`src/rtl/apb_pkg.sv`:
```
// rtl/apb_pkg.sv - shared APB widths and transfer-phase encoding
package apb_pkg;

  localparam int APB_ADDR_W = 8;
  localparam int APB_DATA_W = 32;

  typedef enum logic [1:0] {
    IDLE   = 2'd0,
    SETUP  = 2'd1,
    ACCESS = 2'd2
  } apb_state_e;

endpackage

```
`src/rtl/rr_arbiter.sv`:
```
// rtl/rr_arbiter.sv - round-robin one-hot grant starting the search at a pointer
module rr_arbiter #(
  parameter int NREQ  = 2,
  parameter int PTR_W = $clog2(NREQ)
) (
  input  logic [NREQ-1:0]  i_req,
  input  logic [PTR_W-1:0] i_ptr,
  output logic [NREQ-1:0]  o_gnt,
  output logic [PTR_W-1:0] o_idx
);

  logic [PTR_W-1:0] w_cand;
  logic             w_found;

  // Walk the requesters from the pointer upward (wrapping) and grant the first one asserted
  always_comb begin
    o_gnt   = '0;
    o_idx   = '0;
    w_found = 1'b0;
    w_cand  = '0;
    for (int k = 0; k < NREQ; k++) begin
      w_cand = PTR_W'((int'(i_ptr) + k) % NREQ);
      if (!w_found && i_req[w_cand]) begin
        o_gnt[w_cand] = 1'b1;
        o_idx         = w_cand;
        w_found       = 1'b1;
      end
    end
  end

endmodule

```
`src/rtl/apb_rr_master.sv`:
```
// rtl/apb_rr_master.sv - APB requester that serves NREQ clients round-robin with a wait timeout
module apb_rr_master
  import apb_pkg::*;
#(
  parameter int NREQ    = 2,
  parameter int ADDR_W  = APB_ADDR_W,
  parameter int DATA_W  = APB_DATA_W,
  parameter int TIMEOUT = 16
) (
  input  logic                     PCLK,
  input  logic                     PRESETn,
  input  logic [NREQ-1:0]          req_valid,
  output logic [NREQ-1:0]          req_ready,
  input  logic [NREQ-1:0]          req_write,
  input  logic [NREQ*ADDR_W-1:0]   req_addr,
  input  logic [NREQ*DATA_W-1:0]   req_wdata,
  output logic [NREQ-1:0]          rsp_valid,
  output logic [DATA_W-1:0]        rsp_rdata,
  output logic                     rsp_err,
  output logic                     PSEL,
  output logic                     PENABLE,
  output logic                     PWRITE,
  output logic [ADDR_W-1:0]        PADDR,
  output logic [DATA_W-1:0]        PWDATA,
  input  logic [DATA_W-1:0]        PRDATA,
  input  logic                     PREADY,
  input  logic                     PSLVERR
);

  localparam int PTR_W = $clog2(NREQ);
  localparam int CNT_W = $clog2(TIMEOUT + 1);
  localparam logic [CNT_W-1:0] LAST_WAIT = CNT_W'(TIMEOUT - 1);

  apb_state_e        r_state;
  apb_state_e        w_next;
  logic [PTR_W-1:0]  r_ptr;
  logic [PTR_W-1:0]  r_idx;
  logic [PTR_W-1:0]  w_win_idx;
  logic [NREQ-1:0]   w_gnt;
  logic              r_write;
  logic [ADDR_W-1:0] r_addr;
  logic [DATA_W-1:0] r_wdata;
  logic [CNT_W-1:0]  r_wait;
  logic              w_accept;
  logic              w_done;
  logic              w_timeout;
  logic [NREQ-1:0]   r_rsp_valid;
  logic [DATA_W-1:0] r_rsp_rdata;
  logic              r_rsp_err;

  rr_arbiter #(
    .NREQ  (NREQ),
    .PTR_W (PTR_W)
  ) u_arb (
    .i_req (req_valid),
    .i_ptr (r_ptr),
    .o_gnt (w_gnt),
    .o_idx (w_win_idx)
  );

  // Phase register; reset drops any transfer in flight without a response
  always_ff @(posedge PCLK or negedge PRESETn) begin
    if (!PRESETn) r_state <= IDLE;
    else          r_state <= w_next;
  end

  // Next phase, grant exposure and APB control decoded from the current phase
  always_comb begin
    w_next    = r_state;
    req_ready = '0;
    w_accept  = 1'b0;
    w_timeout = 1'b0;
    w_done    = 1'b0;
    PSEL      = 1'b0;
    PENABLE   = 1'b0;
    PWRITE    = 1'b0;
    case (r_state)
      IDLE: begin
        req_ready = w_gnt;
        w_accept  = |req_valid;
        if (w_accept) w_next = SETUP;
      end
      SETUP: begin
        PSEL   = 1'b1;
        PWRITE = r_write;
        w_next = ACCESS;
      end
      ACCESS: begin
        PSEL      = 1'b1;
        PENABLE   = 1'b1;
        PWRITE    = r_write;
        w_timeout = !PREADY && (r_wait == LAST_WAIT);
        w_done    = PREADY || w_timeout;
        if (w_done) w_next = IDLE;
      end
      default: w_next = IDLE;
    endcase
  end

  // Command latch, rotating pointer, wait counter and the one-cycle completion pulse
  always_ff @(posedge PCLK or negedge PRESETn) begin
    if (!PRESETn) begin
      r_ptr       <= '0;
      r_idx       <= '0;
      r_write     <= 1'b0;
      r_addr      <= '0;
      r_wdata     <= '0;
      r_wait      <= '0;
      r_rsp_valid <= '0;
      r_rsp_rdata <= '0;
      r_rsp_err   <= 1'b0;
    end else begin
      if (w_accept) begin
        r_write <= req_write[w_win_idx];
        r_addr  <= req_addr[int'(w_win_idx)*ADDR_W +: ADDR_W];
        r_wdata <= req_wdata[int'(w_win_idx)*DATA_W +: DATA_W];
        r_idx   <= w_win_idx;
        r_ptr   <= PTR_W'((int'(w_win_idx) + 1) % NREQ);
      end
      r_wait      <= (r_state == ACCESS && !w_done) ? r_wait + CNT_W'(1) : '0;
      r_rsp_valid <= '0;
      if (w_done) begin
        r_rsp_valid[r_idx] <= 1'b1;
        r_rsp_err          <= w_timeout || PSLVERR;
        r_rsp_rdata        <= (PREADY && !r_write) ? PRDATA : '0;
      end
    end
  end

  assign PADDR     = r_addr;
  assign PWDATA    = r_wdata;
  assign rsp_valid = r_rsp_valid;
  assign rsp_rdata = r_rsp_rdata;
  assign rsp_err   = r_rsp_err;

endmodule

```
`config.mk`:
```
export PLATFORM = ihp-sg13g2
export DESIGN_NAME = apb_rr_master
export DESIGN_NICKNAME = d
export VERILOG_FILES = /design/src/rtl/apb_pkg.sv /design/src/rtl/rr_arbiter.sv /design/src/rtl/apb_rr_master.sv
export SDC_FILE = /design/constraint.sdc
export NUM_CORES = 1
export LEC_CHECK = 0
export ABC_AREA = 1
export BUFFER_PORTS_ARGS = -buffer_cell sg13g2_buf_4
export CAP_MARGIN = 20
export CORE_MARGIN = 25
export CORE_UTILIZATION = 43
export CTS_CLUSTER_SIZE = 7
export DETAILED_ROUTE_END_ITERATION = 12
export PLACE_DENSITY = 0.74
export SLEW_MARGIN = 5
export SYNTH_ARGS = -nofsm -noshare
export SYNTH_HDL_FRONTEND = slang
export SYNTH_HIERARCHICAL = 1
export SYNTH_SLANG_ARGS = --single-unit
export TNS_END_PERCENT = 100
```
`constraint.sdc`:
```
create_clock -name PCLK -period 1 [get_ports PCLK]
set_clock_uncertainty 0.1 [all_clocks]
set_input_delay 0.15 -clock PCLK [delete_from_list [all_inputs] [get_ports PCLK]]
set_output_delay 0.15 -clock PCLK [all_outputs]
set_load 0.01 [all_outputs]
```
# Yosys cells after proc, flatten, opt, wreduce, memory -nomap -nowiden

Cells that the tools add are included.

Equal/unequal tests: 5
Multipliers: 0
Div/mod/pow operators: 0
Order comparisons: 7
Bitwise logic cells: 1
Add/subtract/negate cells: 3
Shift-type cells: 2
Reduce and logical (&&, ||, !) cells: 17
Multiplexer cells: 30

Operator list:

| cell                | number |
|---|---|
| $shiftx 64x7->32    | 1 |
| $mux 32             | 1 |
| $mux 1              | 18 |
| $shiftx 16x5->8     | 1 |
| $mux 2              | 6 |
| $lt 1x2->1 const B  | 4 |
| $logic_and 1x1->1   | 7 |
| $pmux 2 s3          | 1 |
| $add 5x1->5 const B | 1 |
| $eq 5x4->1 const B  | 1 |
| $mux 5              | 1 |
| $logic_not 1->1     | 4 |
| $ne 2x2->1 const B  | 2 |
| $reduce_or 2->1     | 2 |
| $demux 1 s1         | 3 |
| $ge 1x1->1 const B  | 3 |
| $add 1x1->1 const B | 2 |
| $eq 2x1->1 const B  | 1 |
| $eq 2x2->1 const B  | 1 |
| $logic_not 2->1     | 1 |
| $logic_or 1x1->1    | 2 |
| $or 2x2->2          | 1 |
| $reduce_and 2->1    | 1 |

ROM bits: 0
Memory bits (writable): 0
Word-level logic and storage cells: 75
Bits in latches: 0
Flip-flop bits (word level): 85
Memories: 0
Output and inout port bits: 80
Bits of input ports: 120

# Longest topological paths before layout

Gate-level depths: netlist (run 1).

Depth after elaboration: 8
Mapped depth: 8
Depth with buffers taken out: 7

# Cells and area by module

The synthesis (run 1) kept the hierarchy.

By module, submodules not included:

| module        | area each (um2) | seq. area each (um2) | times used | cells an instance |
|---|---|---|---|---|
| apb_rr_master | 6841.7          | 4164.0               | 1          | 407 |
| rr_arbiter    | 52.6            | 0.0                  | 1          | 6 |

# Least setup slack after synthesis (run 1)

No wires, ideal clock.

Path kind: reg2reg
From: register r_state[0]
To: register r_wdata[30], in the netlist PWDATA[30]
Cell stages (with the launch flop): 8
Data arrival time: 0.753 ns
Setup slack: 0.027 ns
Library setup time: 0.120 ns
Data required time: 0.780 ns
Period minus slack after synthesis: 0.973 ns
Path buffers: 2
Cells stage by stage: dfrbpq_1 -> nor2_2 -> o21ai_1 -> buf_4 -> nor2_2 -> buf_8 -> nand2_1 -> nand3_1

Word-level cells in the longest chain between the ends: 2

Ends and longest elaborated chain:

| item                     | RTL line             | RTL |
|---|---|---|
| start: declaration       | apb_rr_master.sv:34  | `apb_state_e r_state;` |
| start signal: assignment | apb_rr_master.sv:64  | `else r_state <= w_next;` |
| $logic_not 2->1          | apb_rr_master.sv:77  | `case (r_state)` |
| $mux 1                   | apb_rr_master.sv:77  |  |
| end signal: assignment   | apb_rr_master.sv:116 | `r_wdata <= req_wdata[int'(w_win_idx)*DATA_W +: DATA_W];` |
| end: declaration         | apb_rr_master.sv:42  | `logic [DATA_W-1:0] r_wdata;` |

No other way between the ends.
A chain may end at the register's enable or synchronous reset.

# Worst setup path in the final report (run 1)

From: register r_ptr
To: register r_ptr

Word-level cells in the longest chain between the ends: 7
Elaborated cells on any way between the ends: 11
Classes of those cells: add/sub (2); mux (7); reduce/logical (2)

Ends and longest elaborated chain:

| item                                       | RTL line             | RTL |
|---|---|---|
| start: declaration                         | apb_rr_master.sv:36  | `logic [PTR_W-1:0] r_ptr;` |
| start signal: assignment                   | apb_rr_master.sv:118 | `r_ptr <= PTR_W'((int'(w_win_idx) + 1) % NREQ);` |
| $mux 1 (not written as such) (2 in series) | rr_arbiter.sv:23     | `if (!w_found && i_req[w_cand]) begin` |
| $mux 1                                     | rr_arbiter.sv:23     |  |
| $logic_not 1->1                            | rr_arbiter.sv:23     |  |
| $logic_and 1x1->1                          | rr_arbiter.sv:23     |  |
| $mux 1 *                                   | rr_arbiter.sv:23     |  |
| $add 1x1->1 *                              | apb_rr_master.sv:118 |  |

Every way passes the cells marked *; elsewhere a longest branch is shown, timed or not. The select of a mux whose other input is x is not followed.

==> metrics.cfg, run 1 <==
[yosys]
synthesis.nets=533
synth-seq-cells=85
synthCells=413
avgSynthCellArea_sq_um=16.7
ys_seq_area_share_pct=60.4
ys_types=20
synthesis.area_sq_mm=0.00689
yosys_warnings=4

[drt]
wl_um=28300
drt-wirelength-per-cell_um=33.8
drc=0
first_pass_iters=5
drt-initial-drc-count=301
drt-metal2-wl_um=14800
metal4_length_um=1580
dr_total_vias=4806
metal3_length_um=11900
antenna_left=0
viasPerCell=5.75

[timing]
hold_violations=0
setup_ws_ns=-0.277
whs_ns=0.149
tns_ns=-15.08
clock.fmax_mhz=783
finalCritPeriodShare_pct=128
post-route-min-period_ns=1.28
finalMaxSlewViolations=0
grt_setup_unrepaired=yes
setup_violations=84
tightest_slew_ns=0.229
drv_fanout=1
max_slew_margin_pct=90.9

[die]
start_util_pct=44.0
dieArea_sq_mm=0.0312
dieHeight_um=177
core_sq_mm=0.0157
die_x_um=177
taps=0
num_rows=33
ios=200

[status]
violations=fanout limit, setup timing
status=finished, violations left

[global_route]
grt_antenna_before_repair=0
grt_pass1_vias=5025
grtUsageTotal_pct=12.0
grt_overflow=0
grt_first_pass_wirelength_um=40800
grt_max_degree=17

[worst_setup_path]
cp.arrival_ns=1.40
critPathCaptureType=register
path_class=reg -> reg
start_kind=register
cp.required_ns=1.12
worstPathMaxFanout=2

[clock_tree]
clock-sinks=85
cts_tree=done
clk_pin_slew_ns=0.04
numCtsBuffers=17
cts_max_level=4
cts_buffer_depth=2
insertion_delay_ns=0.34
cts-root-buf=buf_4

[place]
globalplace.congestion=0.626
port_buffers=199
hpwl_um=17000
dp.cells=662
dpl_cell_area_sq_mm=0.0104

[pwr]
p_leak_nw=313
powerDensity_mw_per_mm2=1220
vdd_drop_max_mv=21.2
power_mw=17.0

[final_layout]
final_area_sq_mm=0.0140
fin_nets=947
antenna_cells=0
drive_gt1_share_pct=44.7
areaGrowthSynthToFinish_pct=102
final_cells=836

[job]
cap_violations=0

[hold_path]
hold_class=reg -> reg

[report_power, final]
part	internal (mW)	switching, mW	total [mW]
sequential	6.72	0.661	7.38
clock	1.24	0.954	2.19
combinational	4.26	3.14	7.40
total	12.2	4.75	17.0
[worst paths after layout]
kind                       cells after the start      endpoint  startpoint  slack, ns
max                                           11         r_ptr       r_ptr      -0.28
min                                            1  rsp_valid[0]       r_idx       0.15
max reg2reg                                   11         r_ptr       r_ptr      -0.28
min reg2reg                                    1  rsp_valid[0]       r_idx       0.15
max in group asynchronous                      4     r_wait[0]     PRESETn       0.16
min in group asynchronous                      2    PWDATA[26]     PRESETn       0.32
[cells in the final DEF, fill, tap and decap left out, drive strengths merged]
cell         Yosys  layout
buf             28     323
nand2          188     188
dlygate4sd3      0     117
dfrbpq          85      85
nand3           32      32
nand4           32      32
inv             13      24
a22oi           10      10
nor2            10      10
nor3             5       5
nor2b            4       4
a21oi            4       4
o21ai            1       1
a21o             1       1
[synthesized netlist by cell type, drive strengths merged]
| master | number | share of area [%] |
|---|---|---|
| nor3 | 5 | 0.66 |
| dfrbpq | 85 | 60 |
| a22oi | 10 | 1.6 |
| a21o | 1 | 0.18 |
| o21ai | 1 | 0.13 |
| a21oi | 4 | 0.53 |
| buf | 28 | 4.4 |
| nor2 | 10 | 1.2 |
| nand2 | 188 | 20 |
| inv | 13 | 1.1 |
| nand3 | 32 | 4.2 |
| nand4 | 32 | 5.1 |
| nor2b | 4 | 0.58 |
[critical path, stage by stage, from the launching register on]
cell and delay (ns):
dfrbpq_1 0.20, buf_2 0.09, buf_1 0.07, buf_1 0.07, buf_1 0.07, buf_1 0.07, buf_1 0.08, buf_1 0.09
buf_1 0.09, buf_1 0.07, buf_1 0.06, a21o_1 0.09
[registers in the layout, indices dropped and copies added, names as in the netlist]
signal,flops
PWDATA,32
rsp_rdata,32
PADDR,8
rsp_err,1
r_write,1
r_ptr,1
r_state,2
r_idx,1
r_wait,5
rsp_valid,2
[logic make-up after synthesis]
group | after synthesis | synth area share, %
compound gates | 16 | 2.42
buf+inv | 41 | 5.53
simple gates | 271 | 31.7
flops | 85 | 60.4
[timing repair]
action                                  CTS  global route
hold buffers                            117             0
setup buffers                            31             7
hold endpoints to repair                 76             0
gates resized for setup                 127            34
pin swaps                                38            30
endpoints found under the setup margin   77            89
[per-layer routing]
layer	vias to the layer above	part of all wire, %	track usage [%]
Metal5	-	0	0
Metal2	2340	52	31.4
Metal4	0	5.6	1.14
Metal3	194	42	17.3
Metal1	2272	-	-
[metrics by stage]
stage / util [%] / setup WS (ns)
final: 89.0 / -0.277
after global routing: 89.0 / -0.328
after CTS: 87.7 / -0.231
after detailed placement: 66.1 / -0.115
after global placement: 66.1 / -0.0703
after floorplan: - / 0.0272
[final cells by class]
class                           instances  area (sq um)
Clock inverter                         11          59.9
Multi-Input combinational cell        287          2650
Inverter                               13          87.1
Fill cell                             380          1730
Sequential cell                        85          4170
Clock buffer                           17           392
Timing Repair Buffer                  423          6600
Note: power is estimated with default switching activity, not from simulation.
==> inputs of run 2 (changes only) <==
--- a/config.mk
+++ b/config.mk
@@ -12,6 +12,7 @@
 export CORE_UTILIZATION = 43
 export CTS_CLUSTER_SIZE = 7
 export DETAILED_ROUTE_END_ITERATION = 12
+export GPL_ROUTABILITY_DRIVEN = 0
 export PLACE_DENSITY = 0.74
 export SLEW_MARGIN = 5
 export SYNTH_ARGS = -nofsm -noshare
==> constraint.sdc (replaced) <==
create_clock -name PCLK -period 1 [get_ports PCLK]
set_clock_uncertainty 0.1 [all_clocks]
set_input_delay 0.1 -clock PCLK [delete_from_list [all_inputs] [get_ports PCLK]]
set_output_delay 0.1 -clock PCLK [all_outputs]
set_load 0.01 [all_outputs]
==> metrics.cfg, run 2 (same netlist as run 1, synthesis figures left out) <==
[timing]
max_slew_margin_pct=87.2  ; -3.7 points
tightest_slew_ns=0.321  ; +0.0919 ns
finalCritPeriodShare_pct=124  ; -3.7 points
finalMaxSlewViolations=0  ; unchanged
drv_fanout=1  ; unchanged
clock.fmax_mhz=806  ; +3.0%
post-route-min-period_ns=1.24  ; -0.0371 ns
grt_setup_unrepaired=yes
hold_violations=0  ; unchanged
setup_ws_ns=-0.240  ; +0.0371 ns
tns_ns=-13.33  ; +1.75 ns
setup_violations=86  ; +2.4%

[pwr]
p_int_mw=12.1  ; -1.1%
powerDensity_mw_per_mm2=1220  ; +0.25%
p_leak_nw=314  ; +0.34%
clkPwrFrac_pct=12.9  ; about the same
switchingPower_mw=4.94  ; +4.0%
sw_frac_of_total_pct=29.0  ; +1.0 points
power_frac_comb_pct=43.3  ; -0.3 points
seqPwrFrac_pct=43.8  ; +0.3 points
vdd_drop_max_mv=37.8  ; +78%

[worst_setup_path]
worstPathMaxFanout=8  ; +6
slowest_delay_ns=0.18  ; -0.02 ns
critPathCaptureType=register
path_class=reg -> reg
start_kind=register
crit_slowest_cell=nor2_2
crit_path_cell_trace=buf_1 > nor2_2 > o21ai_1 > nor2_2 > buf_4 > nand2_1 > nand3_1
cp_common_cell=nor2_2
cp.arrival_ns=1.35  ; -0.05 ns
cp.required_ns=1.11  ; about the same

[drt]
dr_total_vias=5041  ; +4.9%
drt-initial-drc-count=394  ; +31%
drt-wirelength-per-cell_um=36.7  ; +8.6%
wl_um=30500  ; +7.8%
antenna_left=0  ; unchanged
drc=0  ; unchanged
first_pass_iters=4  ; -1
viasPerCell=6.07  ; +5.6%

[status]
violations=fanout limit, setup timing
status=finished, violations left

[global_route]
grt_pass1_vias=4903  ; -2.4%
grt_first_pass_wirelength_um=39900  ; -2.1%
grtUsageTotal_pct=11.8  ; -0.26 points
grt_max_degree=17  ; unchanged
grt_overflow=0  ; unchanged
grt_antenna_before_repair=0  ; unchanged

[place]
post-place-ws_ns=-0.0986  ; +0.0162 ns
dp.cells=658  ; -0.60%
port_buffers=199  ; unchanged
hpwl_um=16700  ; -2.1%

[final_layout]
fin_nets=941  ; -0.63%
drive_gt1_share_pct=48.1  ; +3.3 points
antenna_cells=0  ; unchanged
multi_input_area_sq_mm=0.00275  ; +3.6%
final_cells=830  ; -0.72%
fillers=387  ; +1.8%
final_cell_mix=198 x buf_4, 117 x dlygate4sd3_1, 98 x nand2_2, 90 x nand2_1, 85 x dfrbpq_1
seqCellArea_sq_mm=0.00416  ; about the same
layout_commonest_cell=buf_4
areaGrowthSynthToFinish_pct=103  ; about the same

[clock_tree]
cts_tree=done
insertion_delay_ns=0.34  ; about the same
clk_pin_slew_ns=0.04  ; about the same
numCtsBuffers=17  ; unchanged
cts-root-buf=buf_4
cts_max_level=4  ; unchanged
clock-sinks=85  ; unchanged
cts_buffer_depth=2  ; unchanged

[die]
die_x_um=177  ; unchanged
taps=0  ; unchanged
ios=200  ; unchanged
start_util_pct=44.0  ; unchanged
dieHeight_um=177  ; unchanged
num_rows=33  ; unchanged
dieArea_sq_mm=0.0312  ; unchanged
core_sq_mm=0.0157  ; unchanged

[job]
cap_violations=0  ; unchanged

[hold_path]
hold_class=reg -> reg

[run 2: cell types whose count changed in the layout (fill, tap and decap cells not counted), moves of 2 or more]
cell | before | now
buf_1 | 41 | 36
buf_2 | 18 | 20
buf_4 | 201 | 198
dfrbpq_1 | 83 | 85
dfrbpq_2 | 2 | 0
nand2_1 | 117 | 90
nand2_2 | 71 | 98
nor2_1 | 6 | 4
nor2_2 | 4 | 6
nor3_1 | 1 | 3
nor3_2 | 4 | 2
[run 2: worst paths after layout]
kind / start / endpoint / slack, ns / cells past startpoint
worst max-delay path: r_state[1] / PWDATA[22] / -0.24 / 7
worst min-delay path: r_idx / rsp_valid[0] / 0.17 / 1
worst max register to register: r_state[1] / PWDATA[22] / -0.24 / 7
worst min register to register: r_idx / rsp_valid[0] / 0.17 / 1
max in group asynchronous: PRESETn / r_ptr / 0.14 / 4
min in group asynchronous: PRESETn / rsp_rdata[15] / 0.27 / 2
[run 2: final cells by class]
| type | count | area share [%] |
|---|---|---|
| Timing Repair Buffer | 417 | 46.7 |
| Sequential cell | 85 | 29.8 |
| Multi-Input combinational cell | 287 | 19.7 |
| Clock buffer | 17 | 2.81 |
| Inverter | 13 | 0.598 |
| Clock inverter | 11 | 0.429 |
[run 2: layer usage]
metal | routed length (um) | GRT usage [%] | vias up
Metal5 | 25 | 0 | -
Metal4 | 2310 | 0.820 | 6
Metal3 | 12500 | 17.1 | 318
Metal2 | 15600 | 30.8 | 2469
Metal1 | - | - | 2248
[run 2: per-stage QoR]
step           utilization, %  instance area, sq um  hold slack (ns)  power [mW]
2_1_floorplan               -                  6890           0.0970        9.13
3_3_place_gp             66.0                 10400            0.142        12.3
3_5_place_dp             66.0                 10400            0.149        12.4
4_1_cts                  86.0                 13500            0.131        15.7
5_1_grt                  89.0                 14000            0.171        17.7
6_report                 89.0                 14000            0.166        17.0
[run 2: critical path: cells and delay by family (launching register included)]
kind                   cells  cell delay [ns]
AO/OA/AOI/OAI              1             0.16
buffers and inverters      2             0.24
flip-flops                 1             0.17
AND/OR/NAND/NOR            4             0.43
[run 2: repair_timing]
action	4_1_cts	5_1_grt
setup buffers	25	7
endpoints found under the hold margin	80	0
pin swaps	17	18
resized for setup	109	76
endpoints found under the setup margin	68	89
hold buffers	117	0
[run 2: power by group through the flow]
stage / sequential [mW] / combinational, mW / clock (mW)
final: 7.45 / 7.38 / 2.19
after global routing: 7.54 / 7.81 / 2.34
after CTS: 7.30 / 6.24 / 2.17
after detailed placement: 7.31 / 5.10 / 0
after global placement: 7.27 / 5.01 / 0
after floorplan: 7.45 / 1.69 / 0
==> inputs of run 3 (changes only) <==
--- a/config.mk
+++ b/config.mk
@@ -6,14 +6,14 @@
 export NUM_CORES = 1
 export LEC_CHECK = 0
 export ABC_AREA = 1
-export BUFFER_PORTS_ARGS = -buffer_cell sg13g2_buf_4
 export CAP_MARGIN = 20
 export CORE_MARGIN = 25
-export CORE_UTILIZATION = 43
-export CTS_CLUSTER_SIZE = 7
+export CORE_UTILIZATION = 55
+export CTS_CLUSTER_SIZE = 4
 export DETAILED_ROUTE_END_ITERATION = 12
+export DONT_BUFFER_PORTS = 1
 export GPL_ROUTABILITY_DRIVEN = 0
-export PLACE_DENSITY = 0.74
+export PLACE_DENSITY = 0.73
 export SLEW_MARGIN = 5
 export SYNTH_ARGS = -nofsm -noshare
 export SYNTH_HDL_FRONTEND = slang
==> metrics.cfg, run 3 (same netlist as run 1, synthesis figures left out) <==
[die]
die_x_um=162  ; -8.3%
num_rows=29  ; -12%
start_util_pct=56.5  ; +13 points
taps=0  ; unchanged
dieArea_sq_mm=0.0262  ; -16%
core_sq_mm=0.0122  ; -22%
dieHeight_um=162  ; -8.3%
ios=200  ; unchanged

[worst_setup_path]
r2r_cells=8  ; +1
cp.arrival_ns=1.29  ; -0.06 ns
path_class=reg -> reg
r2r-start=r_state[1]
cp.required_ns=1.11  ; about the same
critPathCaptureType=register
r2r_slack_ns=-0.18  ; +0.06 ns
worstPathMaxFanout=7  ; -1
start_kind=register
r2r_end=PWDATA[12]

[drt]
dr_total_vias=4131  ; -18%
first_pass_iters=5  ; +1
wl_um=25700  ; -16%
drt-initial-drc-count=480  ; +22%
antenna_left=0  ; unchanged
viasPerCell=6.93  ; +14%
drt-wirelength-per-cell_um=43.0  ; +17%
drc=0  ; unchanged

[timing]
drv_fanout=1  ; unchanged
clock.fmax_mhz=850  ; +5.4%
max_slew_margin_pct=90.7  ; +3.5 points
tightest_slew_ns=0.234  ; -0.0874 ns
finalCritPeriodShare_pct=118  ; -6.4 points
hold_violations=123  ; +123
setup_violations=85  ; -1.2%
grt_setup_unrepaired=yes
post-route-min-period_ns=1.18  ; -0.0637 ns
setup_ws_ns=-0.176  ; +0.0637 ns
finalMaxSlewViolations=0  ; unchanged
tns_ns=-8.58  ; +4.75 ns
whs_ns=-0.236  ; -0.402 ns

[clock_tree]
cts-root-buf=buf_4
numCtsBuffers=17  ; unchanged
clk_pin_slew_ns=0.04  ; about the same
cts_buffer_depth=2  ; unchanged
cts_max_level=4  ; unchanged
insertion_delay_ns=0.34  ; about the same
clock-sinks=85  ; unchanged
cts_tree=done

[job]
cap_violations=0  ; unchanged

[final_layout]
final_cell_mix=119 x nand2_2, 116 x dlygate4sd3_1, 80 x dfrbpq_1, 69 x nand2_1, 33 x buf_8
fin_nets=707  ; -25%
areaGrowthSynthToFinish_pct=58.7
fillers=265  ; -32%
drive_gt1_share_pct=35.4  ; -13 points
seqCellArea_sq_mm=0.00417  ; +0.22%
fin_util_pct=89.7  ; +0.64 points
layout_commonest_cell=nand2_2
multi_input_area_sq_mm=0.00284  ; +3.2%
antenna_cells=0  ; unchanged

[global_route]
grt_first_pass_wirelength_um=31500  ; -21%
grtUsageTotal_pct=11.2  ; -0.61 points
grt_max_degree=86  ; +69
grt_antenna_before_repair=0  ; unchanged
grt_overflow=0  ; unchanged
grt_pass1_vias=3827  ; -22%

[place]
port_buffers=0  ; -100%
hpwl_um=13400  ; -19%

[status]
status=finished, violations left
violations=hold timing, fanout limit, setup timing

[pwr]
switchingPower_mw=4.51  ; -8.8%
seqPwrFrac_pct=53.1  ; +9.3 points
p_int_mw=10.5  ; -13%
p_leak_nw=230  ; -27%
power_frac_comb_pct=32.1  ; -11 points
vdd_drop_max_mv=40.1  ; +6.1%
powerDensity_mw_per_mm2=1370  ; +13%
sw_frac_of_total_pct=30.0  ; +0.96 points
clkPwrFrac_pct=14.8  ; +1.9 points
power_mw=15.0  ; -12%

[hold_path]
hold_class=in -> async

## run 3: changes by cell type in the layout (fill, tap and decap cells not counted), moves of 5 or more
cell	previous run	this run
nand2_1	90	69
nand2_2	98	119
buf_8	54	33
buf_2	20	7
dfrbpq_2	0	5
buf_1	36	19
buf_4	198	7
dfrbpq_1	85	80
buf_16	9	18
## run 3: how the worst max path moves through the flow
stage,from,end,slack [ns],cells after the start
2_1_floorplan,r_state[0],PWDATA[30],0.03,7
3_3_place_gp,r_wait[1],rsp_rdata[4],-0.05,8
3_5_place_dp,r_state[1],PWDATA[10],-0.09,7
4_1_cts,r_state[0],PENABLE,-0.09,4
5_1_grt,r_state[1],PWDATA[12],-0.26,8
6_report,r_state[1],PWDATA[12],-0.18,8
## run 3: final cells by class
type                    count  share of cell area [%]
flip-flops and latches     85                    38.1
clock buffers              17                    3.58
inverters                  13                   0.763
clock inverters            11                   0.547
multi-input cells         287                    25.9
repair buffers            183                    31.1
## run 3: per-stage QoR
step | area (sq um) | instances | hold slack [ns] | setup slack [ns]
3_5_place_dp | 7100 | 431 | 0.112 | -0.0946
3_3_place_gp | 7100 | 431 | 0.107 | -0.0487
5_1_grt | 10900 | 596 | -0.232 | -0.259
2_1_floorplan | 6890 | 413 | 0.0970 | 0.0272
6_report | 10900 | 596 | -0.236 | -0.176
4_1_cts | 10000 | 573 | -0.210 | -0.0933
## run 3: critical path: stages, from the launching register on
cell and delay (ns):
dfrbpq_2 0.19, nor2_2 0.07, o21ai_1 0.10, buf_1 0.10
nor2b_2 0.12, buf_8 0.15, buf_8 0.09, nand2_2 0.06
nand3_1 0.06
## run 3: per-layer routing
metal	wire length [um]	up-vias	global-route usage, %
Metal2	13000	2051	28.2
Metal4	2130	6	0.934
Metal1	-	1781	-
Metal5	26	-	0
Metal3	10500	293	16.9
## run 3: power by group through the flow
stage               clock network (mW)  registers, mW  logic (mW)
floorplan                            0           7.45        1.69
finish                            2.23           7.98        4.82
CTS                               2.17           7.89        3.56
global route                      2.39           8.12        5.11
detailed placement                   0           7.86        2.42
global placement                     0           7.85        2.29
## run 3: repair_timing
| item | in CTS | in global routing |
|---|---|---|
| gates cloned | 0 | 0 |
| resized for setup | 118 | 97 |
| endpoints found under the hold margin | 165 | 138 |
| hold buffers | 101 | 15 |
| endpoints found under the setup margin | 78 | 89 |
| pin swaps | 6 | 40 |
| setup buffers | 15 | 8 |
